===== src/rtl/digit_pkg.sv =====
// Shared codes and defaults for the debounced digit counter bank.
// Holds count direction codes, parameter defaults and the debouncer state type.
package digit_pkg;

  localparam logic DIR_UP   = 1'b0;
  localparam logic DIR_DOWN = 1'b1;

  localparam int          RADIX_DEF     = 16;
  localparam logic [15:0] DB_CYCLES_DEF = 16'd50000;
  localparam logic [15:0] INIT_DEF      = 16'h0010;

  typedef enum logic {
    ST_STABLE  = 1'b0,
    ST_PENDING = 1'b1
  } db_state_e;

endpackage


===== src/rtl/sw_debounce.sv =====
// One switch channel: 2-flop synchronizer, STABLE/PENDING debouncer, rise pulse.
// Ports: clk, rst_n (sync, active-low), sw (raw level), pulse (1-clk on accepted 0->1).
module sw_debounce
  import digit_pkg::*;
#(
  parameter logic [15:0] DB_CYCLES = DB_CYCLES_DEF
) (
  input  logic clk,
  input  logic rst_n,
  input  logic sw,
  output logic pulse
);

  logic s1;
  logic s2;

  // Synchronizer stays out of reset so reset can seed the accepted level.
  always_ff @(posedge clk) begin
    s1 <= sw;
    s2 <= s1;
  end

  db_state_e   st_q;
  db_state_e   st_d;
  logic [15:0] cnt_q;
  logic [15:0] cnt_d;
  logic        acc_q;
  logic        acc_d;
  logic        pulse_d;

  always_ff @(posedge clk) begin
    if (!rst_n) begin
      st_q  <= ST_STABLE;
      cnt_q <= '0;
      acc_q <= s2;
      pulse <= 1'b0;
    end else begin
      st_q  <= st_d;
      cnt_q <= cnt_d;
      acc_q <= acc_d;
      pulse <= pulse_d;
    end
  end

  always_comb begin
    st_d    = st_q;
    cnt_d   = cnt_q;
    acc_d   = acc_q;
    pulse_d = 1'b0;
    unique case (st_q)
      ST_STABLE: begin
        if (s2 != acc_q) begin
          st_d  = ST_PENDING;
          cnt_d = '0;
        end
      end
      ST_PENDING: begin
        if (s2 == acc_q) begin
          st_d  = ST_STABLE;
          cnt_d = '0;
        end else if (cnt_q == DB_CYCLES - 16'd1) begin
          st_d    = ST_STABLE;
          cnt_d   = '0;
          acc_d   = s2;
          pulse_d = s2;
        end else begin
          cnt_d = cnt_q + 16'd1;
        end
      end
      default: begin
        st_d  = ST_STABLE;
        cnt_d = '0;
      end
    endcase
  end

endmodule


===== src/rtl/digit_counter_bank.sv =====
// Bank of debounced button-driven digits with optional carry ripple and load.
// Ports: clk, rst_n, sw, dir, carry_en, load, load_val -> num, step, ovf.
module digit_counter_bank
  import digit_pkg::*;
#(
  parameter int                  DIGITS    = 4,
  parameter int                  RADIX     = RADIX_DEF,
  parameter logic [15:0]         DB_CYCLES = DB_CYCLES_DEF,
  parameter logic [4*DIGITS-1:0] INIT      = INIT_DEF
) (
  input  logic                  clk,
  input  logic                  rst_n,
  input  logic [DIGITS-1:0]     sw,
  input  logic                  dir,
  input  logic                  carry_en,
  input  logic                  load,
  input  logic [4*DIGITS-1:0]   load_val,
  output logic [4*DIGITS-1:0]   num,
  output logic [DIGITS-1:0]     step,
  output logic                  ovf
);

  localparam logic [4:0] R    = 5'(RADIX);
  localparam logic [4:0] RMAX = 5'(RADIX - 1);

  for (genvar g = 0; g < DIGITS; g++) begin : g_db
    sw_debounce #(
      .DB_CYCLES(DB_CYCLES)
    ) u_db (
      .clk  (clk),
      .rst_n(rst_n),
      .sw   (sw[g]),
      .pulse(step[g])
    );
  end

  logic [4*DIGITS-1:0] num_d;
  logic                top_wrap;

  // Carry ripples low to high inside one cycle; a digit can move by 2
  // when its own step and an incoming carry coincide.
  always_comb begin
    logic [4:0] v;
    logic [4:0] a;
    logic [4:0] s;
    logic       c;
    logic       w;
    v        = '0;
    a        = '0;
    s        = '0;
    c        = 1'b0;
    w        = 1'b0;
    num_d    = num;
    top_wrap = 1'b0;
    for (int i = 0; i < DIGITS; i++) begin
      v = {1'b0, num[4*i +: 4]};
      a = {4'b0, step[i]} + {4'b0, c};
      w = 1'b0;
      if (a != 5'd0) begin
        // Out-of-range loaded digits behave as RADIX-1 once moved.
        if (v >= R) v = RMAX;
        if (dir == DIR_UP) begin
          s = v + a;
          if (s >= R) begin
            s = s - R;
            w = 1'b1;
          end
        end else begin
          if (v < a) begin
            s = v + R - a;
            w = 1'b1;
          end else begin
            s = v - a;
          end
        end
        num_d[4*i +: 4] = s[3:0];
      end
      if (i == DIGITS - 1) top_wrap = w;
      c = carry_en & w;
    end
  end

  always_ff @(posedge clk) begin
    if (!rst_n) begin
      num <= INIT;
      ovf <= 1'b0;
    end else if (load) begin
      num <= load_val;
      ovf <= 1'b0;
    end else begin
      num <= num_d;
      ovf <= top_wrap;
    end
  end

endmodule


===== config.mk =====
export PLATFORM = ihp-sg13g2
export DESIGN_NAME = digit_counter_bank
export DESIGN_NICKNAME = d
export VERILOG_FILES = /design/src/rtl/digit_pkg.sv /design/src/rtl/sw_debounce.sv /design/src/rtl/digit_counter_bank.sv
export SDC_FILE = /design/constraint.sdc
export NUM_CORES = 1
export LEC_CHECK = 0
export BUFFER_PORTS_ARGS = -buffer_cell sg13g2_buf_2
export CORE_MARGIN = 25
export CORE_UTILIZATION = 25
export DETAILED_ROUTE_END_ITERATION = 6
export GPL_TIMING_DRIVEN = 0
export HOLD_SLACK_MARGIN = 0.02
export PLACE_DENSITY = 0.38
export SYNTH_ARGS = -nofsm -noshare
export SYNTH_HDL_FRONTEND = slang
export SYNTH_HIERARCHICAL = 1
export SYNTH_SLANG_ARGS = --single-unit

===== constraint.sdc =====
create_clock -name clk -period 1.6 [get_ports clk]
set_clock_uncertainty 0.05 [all_clocks]
set_input_delay 0 -clock clk [delete_from_list [all_inputs] [get_ports clk]]
set_output_delay 0 -clock clk [all_outputs]
set_load 0.02 [all_outputs]

**Word-level counts from Yosys, hierarchy flattened**

Index checks and enable logic that the tools add are counted.

- Flip-flop bits (word level): 101
- Bits of input ports: 25
- Output and inout port bits: 21
- Logic and storage cells: 201

- Add/subtract/negate cells: 27
- Multiplexer cells: 80
- Order comparisons: 8
- Bitwise logic cells: 13
- Reductions and logical operators: 16
- Eq/ne operators: 28

Operators with widths:

| kind | count |
|---|---|
| 2-to-1 mux 16 bit | 13 |
| case mux 16 bit (2 select lines) | 4 |
| adder 16 x 1 -> 16 bit, second input constant | 4 |
| == test 16 bit, second input constant | 4 |
| 2-to-1 mux 4 bit | 16 |
| 2-to-1 mux 1 bit | 43 |
| inequality test 2 x 1 -> 1 bit, second input constant | 12 |
| subtractor 4 x 2 -> 4 bit | 6 |
| >= comparator 5 bit, second input constant | 4 |
| adder 4 x 1 -> 4 bit, second input constant | 4 |
| OR reduction 4 bit | 4 |
| subtractor 4 x 1 -> 4 bit, second input constant | 4 |
| adder 4 x 2 -> 5 bit | 3 |
| nonzero test 5 bit | 3 |
| < comparator 4 x 2 -> 1 bit | 3 |
| AND reduction 3 bit | 4 |
| inverter 1 bit | 10 |
| inequality test 2 bit, second input constant | 4 |
| case mux 1 bit (2 select lines) | 4 |
| nonzero test 2 bit | 4 |
| subtractor 4 x 1 -> 4 bit | 2 |
| adder 1 x 1 -> 2 bit | 3 |
| adder 4 x 1 -> 5 bit | 1 |
| == test 1 bit | 4 |
| 4 further kinds | 9 |

**Logic depth before layout (Yosys ltp)**

Gate-level depths: netlist (run 1).

- Depth after elaboration: 27
- Mapped depth: 9
- Mapped depth without buffers: 7

**Cells and area by module**

The synthesis (run 1) kept the hierarchy.

By module, submodules not included:

| module | cells each | seq. area each (um^2) | area each (um^2) | times used |
|---|---|---|---|---|
| sw_debounce (g_db[0].u_db ...) | 119 | 1028.8 | 1963.0 | 3 |
| digit_counter_bank | 223 | 832.8 | 2877.5 | 1 |
| sw_debounce (g_db[3].u_db) | 125 | 1028.8 | 2017.5 | 1 |

**Worst setup path after synthesis (run 1)**

OpenSTA, ideal clock, no wires.

- Path type: register to register
- From: register num[5]
- To: register num[12]
- Setup time: 0.120 ns
- Setup slack: 0.110 ns
- Path buffers: 1
- Required time: 1.430 ns
- Cell stages (with the launch flop): 9
- Period minus slack after synthesis: 1.490 ns
- Data arrival time: 1.320 ns
- Cell sequence: dfrbpq_1 -> buf_8 -> and2_1 -> and4_1 -> a221oi_1 -> a221oi_1 -> a21o_1 -> mux2_1 -> nand2b_1

- Word-level cells in the longest chain between the ends: 20
- Elaborated cells on any way between the ends: 32
- Those cells by class: add/sub (8); order compare (6); mux (13); bitwise (2); reduce/logical (3)

RTL lines:

| what | RTL line | RTL |
|---|---|---|
| start, declared | digit_counter_bank.sv:18 | `output logic [4*DIGITS-1:0] num,` |
| start signal, assigned | digit_counter_bank.sv:88 | `num <= load_val;` |
| start signal, assigned | digit_counter_bank.sv:91 | `num <= num_d;` |
| adder 4 x 2 -> 5 bit | digit_counter_bank.sv:63 | `s = v + a;` |
| >= comparator 5 bit | digit_counter_bank.sv:64 | `if (s >= R) begin` |
| 2-to-1 mux 1 bit | digit_counter_bank.sv:64 |  |
| 2-to-1 mux 1 bit * | digit_counter_bank.sv:62 | `if (dir == DIR_UP) begin` |
| 2-to-1 mux 1 bit * | digit_counter_bank.sv:59 | `if (a != 5'd0) begin` |
| bitwise AND 1 bit * | digit_counter_bank.sv:79 | `c = carry_en & w;` |
| adder 1 x 1 -> 2 bit * | digit_counter_bank.sv:57 | `a = {4'b0, step[i]} + {4'b0, c};` |
| adder 4 x 2 -> 5 bit | digit_counter_bank.sv:63 |  |
| (+4 left out) | - |  |
| bitwise AND 1 bit * | digit_counter_bank.sv:79 |  |
| adder 1 x 1 -> 2 bit * | digit_counter_bank.sv:57 |  |
| adder 4 x 2 -> 5 bit | digit_counter_bank.sv:63 |  |
| subtractor 4 x 1 -> 4 bit / >= comparator 5 bit (equally long branches) | digit_counter_bank.sv:65, digit_counter_bank.sv:64 |  |
| 2-to-1 mux 4 bit | digit_counter_bank.sv:64 |  |
| 2-to-1 mux 4 bit | digit_counter_bank.sv:62 |  |
| 2-to-1 mux 4 bit | digit_counter_bank.sv:59 |  |
| 2-to-1 mux 16 bit | digit_counter_bank.sv:87 | `end else if (load) begin` |

Every way passes the cells marked *; elsewhere a longest branch is shown, timed or not. The select of a mux whose other input is x is not followed.
A chain may end at the register's enable or synchronous reset.

**Worst setup path in the final report (run 1)**

- From: register num[1]
- To: register num[9]

- Word-level cells in the longest chain between the ends: 20
- Elaborated cells on any way between the ends: 32
- Those cells by class: add/sub (8); order compare (6); mux (13); bitwise (2); reduce/logical (3)

RTL lines:

| what | RTL line |
|---|---|
| adder 4 x 1 -> 5 bit | digit_counter_bank.sv:63 |
| >= comparator 5 bit | digit_counter_bank.sv:64 |
| 2-to-1 mux 1 bit | digit_counter_bank.sv:64 |
| 2-to-1 mux 1 bit * | digit_counter_bank.sv:62 |
| 2-to-1 mux 1 bit * | digit_counter_bank.sv:59 |
| bitwise AND 1 bit * | digit_counter_bank.sv:79 |
| adder 1 x 1 -> 2 bit * | digit_counter_bank.sv:57 |
| adder 4 x 2 -> 5 bit | digit_counter_bank.sv:63 |
| (+4 left out) | - |
| bitwise AND 1 bit * | digit_counter_bank.sv:79 |
| adder 1 x 1 -> 2 bit * | digit_counter_bank.sv:57 |
| adder 4 x 2 -> 5 bit | digit_counter_bank.sv:63 |
| subtractor 4 x 1 -> 4 bit / >= comparator 5 bit (equally long branches) | digit_counter_bank.sv:65, digit_counter_bank.sv:64 |
| 2-to-1 mux 4 bit | digit_counter_bank.sv:64 |
| 2-to-1 mux 4 bit | digit_counter_bank.sv:62 |
| 2-to-1 mux 4 bit | digit_counter_bank.sv:59 |
| 2-to-1 mux 16 bit | digit_counter_bank.sv:87 |

Marks and branches as above.

==> results of run 1 <==
[layer usage]
layer	GRT usage	up-vias	routed length, um
Metal2	0.106	2303	11400
Metal3	0.0794	33	10500
Metal1	-	2881	-
Metal5	0	-	0
Metal4	0.000263	0	145
[registers in the layout, summed over array words and instances, names as in the netlist]
| signal | count |
|---|---|
| ovf | 1 |
| num | 16 |
| g_db.u_db/acc_q | 4 |
| g_db.u_db/st_q | 4 |
| g_db.u_db/pulse | 4 |
| g_db.u_db/s2 | 4 |
| g_db.u_db/s1 | 4 |
| g_db.u_db/cnt_q | 64 |
[worst max-delay path, cell delays in order (launching register included)]
cell and delay [ns]:
dfrbpq_2 0.20, nand2b_2 0.12, nor4_2 0.17, o21ai_1 0.17, buf_1 0.11, a21oi_2 0.11, buf_2 0.12, a21oi_2 0.06
or4_1 0.22, and4_1 0.09
[cell type report]
type                            count  area (um^2)  area share
Buffer                             20          283      0.0211
Clock buffer                       17          749      0.0559
Inverter                           42          229      0.0170
Clock inverter                     11         59.9     0.00446
Multi-Input combinational cell    537         5340       0.398
Sequential cell                   101         4960       0.370
Tie cell                          101          733      0.0546
Timing Repair Buffer              104         1060      0.0789
[stage by stage]
| stage | setup WS [ns] | power (mW) | hold WS (ns) | area (um^2) |
|---|---|---|---|---|
| 4_1_cts | 0.0111 | 6.46 | 0.0470 | 13200 |
| 6_report | 0.0733 | 6.37 | 0.0425 | 13400 |
| 3_3_place_gp | -0.112 | 4.00 | 0.0414 | 11900 |
| 5_1_grt | -0.0324 | 6.63 | 0.0746 | 13400 |
| 3_5_place_dp | -0.163 | 4.01 | 0.0414 | 12000 |
| 2_1_floorplan | 0.110 | 3.85 | -0.0178 | 11500 |
[power by group]
group	switching, mW	internal [mW]
registers	0.0424	3.48
clock network	0.825	1.52
logic	0.297	0.207
total	1.16	5.20
[cell families after synthesis]
kind of cell           count (synthesis)  synth area share
XOR/XNOR                              48            0.0646
flip-flops                           101             0.459
AND/OR/NAND/NOR                      350             0.295
other                                  5           0.00336
multiplexers                           7            0.0123
AO/OA/AOI/OAI                        132             0.120
buffers and inverters                 62            0.0459
[placed cells by master (no fill, tap or decap), types with 3 or more instances in the layout]
master,instances
buf_1,40
inv_1,53
nor2_1,105
and2_1,14
nand3b_1,7
a21oi_1,41
mux2_1,4
nor4_2,3
a22oi_1,21
nor4_1,22
nand2b_1,9
xnor2_1,16
or4_1,3
and3_1,7
buf_4,5
nand2b_2,8
xor2_1,32
a21oi_2,3
mux2_2,3
nand3_1,36
nand4_1,25
nor2b_2,3
o21ai_1,55
tiehi,101
a221oi_1,5
nor3_2,3
buf_16,16
a21o_1,7
nor2b_1,14
nand2_2,4
or3_1,3
dfrbpq_2,7
nand2_1,55
and4_1,6
buf_8,8
buf_2,50
dfrbpq_1,94
dlygate4sd3_1,22
or2_1,3
nor3_1,17
[what timing repair did]
item,CTS,global route
pin swaps,4,17
hold endpoints to repair,23,0
hold buffers,22,0
setup buffers,5,16
resized for setup,5,17
setup endpoints to repair,7,9
[worst min-delay path by stage]
stage / startpoint / to / slack, ns / cells after the start
floorplan: sw[0] / g_db[0].u_db/s1$_DFF_P_ / -0.02 / 0
global placement: sw[2] / g_db[2].u_db/s1$_DFF_P_ / 0.04 / 1
detailed placement: sw[2] / g_db[2].u_db/s1$_DFF_P_ / 0.04 / 1
CTS: rst_n / g_db[3].u_db/st_q$_SDFF_PN0_ / 0.05 / 4
global route: rst_n / g_db[3].u_db/st_q$_SDFF_PN0_ / 0.07 / 4
finish: rst_n / g_db[2].u_db/pulse$_SDFF_PP0_ / 0.04 / 4
==> flow_metrics.tcl, run 1 <==
set metrics [dict create \
    drive_above_1_share 0.124 \
    row_count 54 \
    synth.most_common_cell "nor2_1" \
    endpoint_kind "flip-flop" \
    post-route-util 0.318 \
    cts_root_buf "buf_8" \
    synthCells 705 \
    status "complete, but fails checks" \
    avgSynthCellArea_um2 15.3 \
    dieArea_mm2 0.0664 \
    coreArea_mm2 0.0422 \
    numPortBuffers 44 \
    vias 5217 \
    drv_fanout 1 \
    tightest_slew_ns 0.367 \
    ys.flop_type "dfrbpq_1" \
    wl_per_cell_um 23.5 \
    yosysUniqueCellTypes 37 \
    synth_common_cells "nor2_1, dfrbpq_1, nand2_1, o21ai_1" \
    fillCellCount 2831 \
    finalHoldViolations 0 \
    grt_overflow 0 \
    reg2reg_depth 9 \
    setup_tns_ns 0 \
    drt_iter0_drc 213 \
    grt_pass1_wl_um 35300 \
    stdcell_count 933 \
    dr.pass1.iters 4 \
    critical_path_class "flip-flop to flip-flop" \
    drv_cap 0 \
    grt_pass1_vias 5453 \
    r2r-start "num[1]$_SDFFE_PN0P_" \
    io_pins 46 \
    post-route-min-period_ns 1.53 \
    dp.final_hpwl_um 16300 \
    fp.dieH_um 258 \
    start_util 0.255 \
    yosys_warnings 7 \
    vias_per_cell 5.59 \
    cts_buffers 17 \
    worstPathRequired_ns 1.74 \
    reg2reg_to "num[9]$_SDFFE_PN0P_" \
    htree_levels 4 \
    cellPowerDensity_mw_per_mm2 475 \
    finalNetCount 949 \
    worstPathArrival_ns 1.67 \
    cts.clk_slew.worst_paths_ns 0.03 \
    crit_path_start "num[1]$_SDFFE_PN0P_" \
    clock_path_buffers 2 \
    yosysSeqAreaShare 0.459 \
    min_path_type "primary input to flip-flop" \
    yosys-top-cells-area "dfrbpq_1, nor2_1, o21ai_1" \
    diodes 0 \
    clk_latency_ns 0.30 \
    wl_um 22000 \
    clock_sink_count 101 \
    grt_max_degree 17 \
    cp-start-kind "flip-flop" \
    ys_ff_latch 101 \
    ir_worst_vdd_mv 7.20 \
    drv_slew 0 \
    synth_top_area_share 0.459 \
    violations "max-fanout violations" \
    grt_usage 0.0459 \
    cts_tree "done" \
    rsz0062_at_grt "true" \
    crit_end "num[9]$_SDFFE_PN0P_" \
    tap-cell-count 0 \
    post-route-drc-count 0 \
    area_growth_pct 24.4 \
    setup_viol 0 \
    fin_crit_sh 0.954 \
    antenna_found_initial 0 \
    synth_area_mm2 0.0108 \
    cp_max_fo 5 \
    r2r_slack_ns 0.07 \
    fp.dieW_um 258 \
    power_leakage_nw 1860 \
    yosys.area.top_type "dfrbpq_1" \
    gp_congestion 0.499 \
    slew_headroom 0.854 \
    dpl.cell_count 862 \
    fmax_mhz 655 \
    ant_nets 0 \
]
No activity file was read; power rests on OpenSTA's default activity.
==> run 2, diff against run 1 <==
--- a/config.mk
+++ b/config.mk
@@ -6,12 +6,14 @@
 export NUM_CORES = 1
 export LEC_CHECK = 0
 export BUFFER_PORTS_ARGS = -buffer_cell sg13g2_buf_2
+export CELL_PAD_IN_SITES_DETAIL_PLACEMENT = 0
+export CELL_PAD_IN_SITES_GLOBAL_PLACEMENT = 1
 export CORE_MARGIN = 25
-export CORE_UTILIZATION = 25
+export CORE_UTILIZATION = 48
 export DETAILED_ROUTE_END_ITERATION = 6
 export GPL_TIMING_DRIVEN = 0
 export HOLD_SLACK_MARGIN = 0.02
-export PLACE_DENSITY = 0.38
+export PLACE_DENSITY = 0.8
 export SYNTH_ARGS = -nofsm -noshare
 export SYNTH_HDL_FRONTEND = slang
 export SYNTH_HIERARCHICAL = 1
==> run 2 against run 1 <==
  * Highest routed layer unchanged
  * Largest power group unchanged
  * Non-clock buffer count fell by 10
  * Combinational power fell by 3%
  * Cell area fell by 0.84%
  * Critical endpoint is now num[12]$_SDFFE_PN0P_
  * The flow still finishes with violations (max-fanout violations)
==> flow_metrics.tcl, run 2 (same netlist as run 1, synthesis figures left out) <==
set metrics [dict create \
    drt_iter0_drc 367 \
    violations "max-fanout violations" \
    fp.dieH_um 200 \
    clock_sink_count 101 \
    power_leakage_nw 620 \
    grt_pass1_vias 5145 \
    fp.dieW_um 200 \
    post-route-drc-count 0 \
    vias 5361 \
    mostFrequentLayoutCells "nor2_1, tiehi, dfrbpq_1, o21ai_1, nand2_1" \
    post-route-util 0.604 \
    drive_above_1_share 0.114 \
    dpl.cell_count 862 \
    largest_register_ffs 64 \
    fmax_mhz 647 \
    area_growth_pct 23.3 \
    finalHoldViolations 0 \
    grt_overflow 0 \
    stdcell_count 923 \
    endpoint_kind "flip-flop" \
    grt_usage 0.0660 \
    drv_fanout 1 \
    numPortBuffers 44 \
    setup_viol 0 \
    dr.pass1.iters 5 \
    start_util 0.490 \
    cp-start-kind "flip-flop" \
    holdWs_ns 0.0263 \
    ir_worst_vdd_mv 9.91 \
    drv_cap 0 \
    grt_pass1_wl_um 31200 \
    slew_headroom 0.861 \
    wl_um 19400 \
    cts_root_buf "buf_8" \
    grt_max_degree 17 \
    min_path_type "primary input to flip-flop" \
    drv_slew 0 \
    diodes 0 \
    worstPathRequired_ns 1.73 \
    worstPathArrival_ns 1.68 \
    final_common_cell "nor2_1" \
    dp.final_hpwl_um 14600 \
    finalNetCount 939 \
    top_register "g_db.u_db/cnt_q" \
    clock_path_buffers 2 \
    post-route-min-period_ns 1.55 \
    antenna_found_initial 0 \
    hold_path.startpoint "rst_n" \
    clk_latency_ns 0.30 \
    cts.clk_slew.worst_paths_ns 0.03 \
    coreArea_mm2 0.0220 \
    htree_levels 4 \
    tightest_slew_ns 0.348 \
    wl_per_cell_um 21.0 \
    fin_crit_sh 0.966 \
    crit_path_start "num[9]$_SDFFE_PN0P_" \
    dieArea_mm2 0.0400 \
    row_count 39 \
    gp_congestion 0.504 \
    reg_top3 "g_db.u_db/cnt_q x64, num x16" \
    cts_buffers 17 \
    critical_path_class "flip-flop to flip-flop" \
    ant_nets 0 \
    vias_per_cell 5.81 \
    r2r-start "num[9]$_SDFFE_PN0P_" \
    cts_tree "done" \
    status "complete, but fails checks" \
    tap-cell-count 0 \
    io_pins 46 \
    cellPowerDensity_mw_per_mm2 472 \
    cp_max_fo 7 \
]
[run 2: repair_timing]
| item | 4_1_cts | 5_1_grt |
|---|---|---|
| hold buffers | 22 | 0 |
| setup endpoints to repair | 7 | 9 |
| resized for setup | 1 | 8 |
| setup buffers | 5 | 6 |
| endpoints found under the hold margin | 22 | 0 |
| pin swaps | 3 | 6 |
[run 2: area by class of cell]
| cell class | count | area (um^2) |
|---|---|---|
| fillers | 1151 | 8710 |
| plain buffers | 20 | 267 |
| multi-input cells | 537 | 5320 |
| inverters | 42 | 229 |
| tie cells | 101 | 733 |
| flip-flops and latches | 101 | 4950 |
| repair buffers | 94 | 989 |
| clock buffers | 17 | 749 |
| clock inverters | 11 | 59.9 |
[run 2: per-stage QoR]
step           setup slack, ns  cell area, um^2  power, mW  TNS [ns]
3_3_place_gp           -0.0190            11900       3.97   -0.0437
6_report                0.0548            13300       6.28         0
4_1_cts                 0.0158            13200       6.34         0
3_5_place_dp            -0.176            12000       3.99    -0.623
5_1_grt                -0.0181            13300       6.49   -0.0347
2_1_floorplan            0.110            11500       3.85         0
[run 2: path summary, 6_finish.rpt]
| check | to | slack (ns) | cells past startpoint |
|---|---|---|---|
| hold reg to reg | g_db[0].u_db/s2$_DFF_P_ | 0.14 | 0 |
| setup / recovery | num[12]$_SDFFE_PN0P_ | 0.05 | 8 |
| setup reg to reg | num[12]$_SDFFE_PN0P_ | 0.05 | 8 |
| hold / removal | g_db[3].u_db/st_q$_SDFF_PN0_ | 0.03 | 4 |
[run 2: per-layer routing]
layer	global-route usage	wire, um	vias to the layer above
Metal5	0	0	-
Metal4	0.00101	575	0
Metal3	0.105	8400	118
Metal2	0.164	10400	2384
Metal1	-	-	2859
[run 2: power by group]
group	internal, mW	switching (mW)
registers	3.47	0.0408
clock network	1.52	0.756
logic	0.200	0.288
[run 2: worst max-delay path, cell delays in order, from the launching register on]
cell and delay, ns:
dfrbpq_1 0.21, nand2b_1 0.21, nor4_1 0.24, a21oi_1 0.09, a221oi_1 0.14, buf_2 0.13
a21o_1 0.11, mux2_1 0.17, nand2b_1 0.07
==> run 3, diff against run 2 <==
--- a/config.mk
+++ b/config.mk
@@ -14,6 +14,7 @@
 export GPL_TIMING_DRIVEN = 0
 export HOLD_SLACK_MARGIN = 0.02
 export PLACE_DENSITY = 0.8
+export REMOVE_ABC_BUFFERS = 1
 export SYNTH_ARGS = -nofsm -noshare
 export SYNTH_HDL_FRONTEND = slang
 export SYNTH_HIERARCHICAL = 1
==> run 3 against run 2 <==
  * Setup slack lost 0.0046 ns
  * Count of clock-buffer cells in the layout is the same
  * Critical path depth grew 2
  * Sequential power is essentially flat
  * Core utilization is essentially flat
  * Cell area is essentially flat
  * Hold slack gained 0.073 ns
  * The flow still finishes with violations (max-fanout violations)
  * First-iteration DRC count grew 1.6%
  * Wire length grew 4.1%
  * Die area is the same
==> flow_metrics.tcl, run 3 (same netlist as run 1, synthesis figures left out) <==
set metrics [dict create \
    top_register "g_db.u_db/cnt_q" \
    diodes 0 \
    drv_fanout 1 \
    route.metal3.wl_um 8850 \
    wl_um 20200 \
    antenna_found_initial 0 \
    dr.max_layer_used "Metal4" \
    ant_nets 0 \
    drv_slew 0 \
    cts_root_buf "buf_8" \
    multi_input_area_mm2 0.00535 \
    metal2_length_um 10800 \
    fp.dieW_um 200 \
    grt_pass1_wl_um 32400 \
    rsz0062_at_grt "true" \
    fillCellCount 1162 \
    row_count 39 \
    ir_worst_vdd_mv 11.2 \
    wl_metal4_um 582 \
    vias 5347 \
    violations "max-fanout violations" \
    fp.dieH_um 200 \
    post-route-drc-count 0 \
    drive_above_1_share 0.119 \
    cellPowerDensity_mw_per_mm2 472 \
    grt_usage 0.0692 \
    post-route-min-period_ns 1.55 \
    final_common_cell "nor2_1" \
    tightest_slew_ns 0.370 \
    finalNetCount 940 \
    htree_levels 4 \
    grt_pass1_vias 5257 \
    vias_per_cell 5.79 \
    critical_path_class "flip-flop to flip-flop" \
    pre_cts_ws_ns -0.337 \
    mostFrequentLayoutCells "nor2_1, tiehi, dfrbpq_1, o21ai_1, nand2_1" \
    drt_iter0_drc 373 \
    dieArea_mm2 0.0400 \
    setup_viol 0 \
    fin_crit_sh 0.969 \
    start_util 0.490 \
    fmax_mhz 645 \
    endpoint_kind "flip-flop" \
    clk_latency_ns 0.30 \
    io_pins 46 \
    finalHoldViolations 0 \
    numPortBuffers 45 \
    worstPathRequired_ns 1.73 \
    cts_buffers 17 \
    power_leakage_nw 612 \
    worstPathArrival_ns 1.68 \
    dp.final_hpwl_um 14700 \
    seqCellArea_mm2 0.00496 \
    grt_max_degree 17 \
    reg_top3 "g_db.u_db/cnt_q x64, num x16" \
    largest_register_ffs 64 \
    cp_max_fo 7 \
    coreArea_mm2 0.0220 \
    drv_cap 0 \
    tap-cell-count 0 \
    slew_headroom 0.852 \
    wl_per_cell_um 21.9 \
    status "complete, but fails checks" \
    clock_path_buffers 2 \
    finalPower_mw 6.28 \
    dr.pass1.iters 4 \
    gp_congestion 0.508 \
    cts.clk_slew.worst_paths_ns 0.03 \
    cts_tree "done" \
    setup_slack_ns 0.0501 \
    min_path_type "primary input to flip-flop" \
    grt_overflow 0 \
    cp-start-kind "flip-flop" \
    area_growth_pct 23.4 \
    clock_sink_count 101 \
]
## run 3: final timing paths
kind	end	slack (ns)	depth (start not counted)	from
worst max-delay path	num[12]$_SDFFE_PN0P_	0.05	10	g_db[1].u_db/pulse$_SDFF_PP0_
worst min-delay path	num[11]$_SDFFE_PN0P_	0.1	5	carry_en
worst max register to register	num[12]$_SDFFE_PN0P_	0.05	10	g_db[1].u_db/pulse$_SDFF_PP0_
worst min register to register	g_db[3].u_db/s2$_DFF_P_	0.14	0	g_db[3].u_db/s1$_DFF_P_
## run 3: area by class of cell
type                       count  area share
clock buffer                  17      0.0563
clock inverter                11     0.00450
inverter                      42      0.0172
multi-input combinational    537       0.402
sequential                   101       0.373
tie                          101      0.0551
timing repair buffer         115      0.0921
## run 3: power by group
group	total (mW)	switching [mW]	internal [mW]
Sequential	3.52	0.0409	3.48
Combinational	0.474	0.288	0.185
Clock	2.29	0.773	1.52
## run 3: repair_timing
item / CTS / global route
setup endpoints to repair: 13 / 19
hold endpoints to repair: 21 / 0
hold buffers: 23 / 0
gates resized for setup: 4 / 21
pin swaps: 3 / 18
setup buffers: 4 / 17
## run 3: per-stage QoR
step / TNS, ns / cells / util / cell area [um^2] / hold WS, ns
2_1_floorplan: 0 / 781 / - / 11200 / -0.0178
3_3_place_gp: -0.0986 / 826 / 0.528 / 11600 / 0.0412
3_5_place_dp: -2.33 / 852 / 0.537 / 11800 / 0.0412
5_1_grt: -0.0572 / 924 / 0.605 / 13300 / 0.0865
4_1_cts: 0 / 907 / 0.593 / 13100 / 0.0616
6_report: 0 / 924 / 0.605 / 13300 / 0.0993
## run 3: layer usage
metal | GRT usage | up-vias
Metal5 | 0 | -
Metal4 | 0.00123 | 0
Metal3 | 0.109 | 115
Metal2 | 0.174 | 2379
Metal1 | - | 2853
## run 3: worst max-delay path, cell delays in order (launching register included)
cell	delay [ns]
dfrbpq_2	0.20
buf_8	0.08
buf_1	0.07
nand2b_1	0.07
and4_1	0.16
o21ai_1	0.13
a221oi_1	0.18
buf_2	0.13
a21o_1	0.11
mux2_1	0.17
nand2b_1	0.08
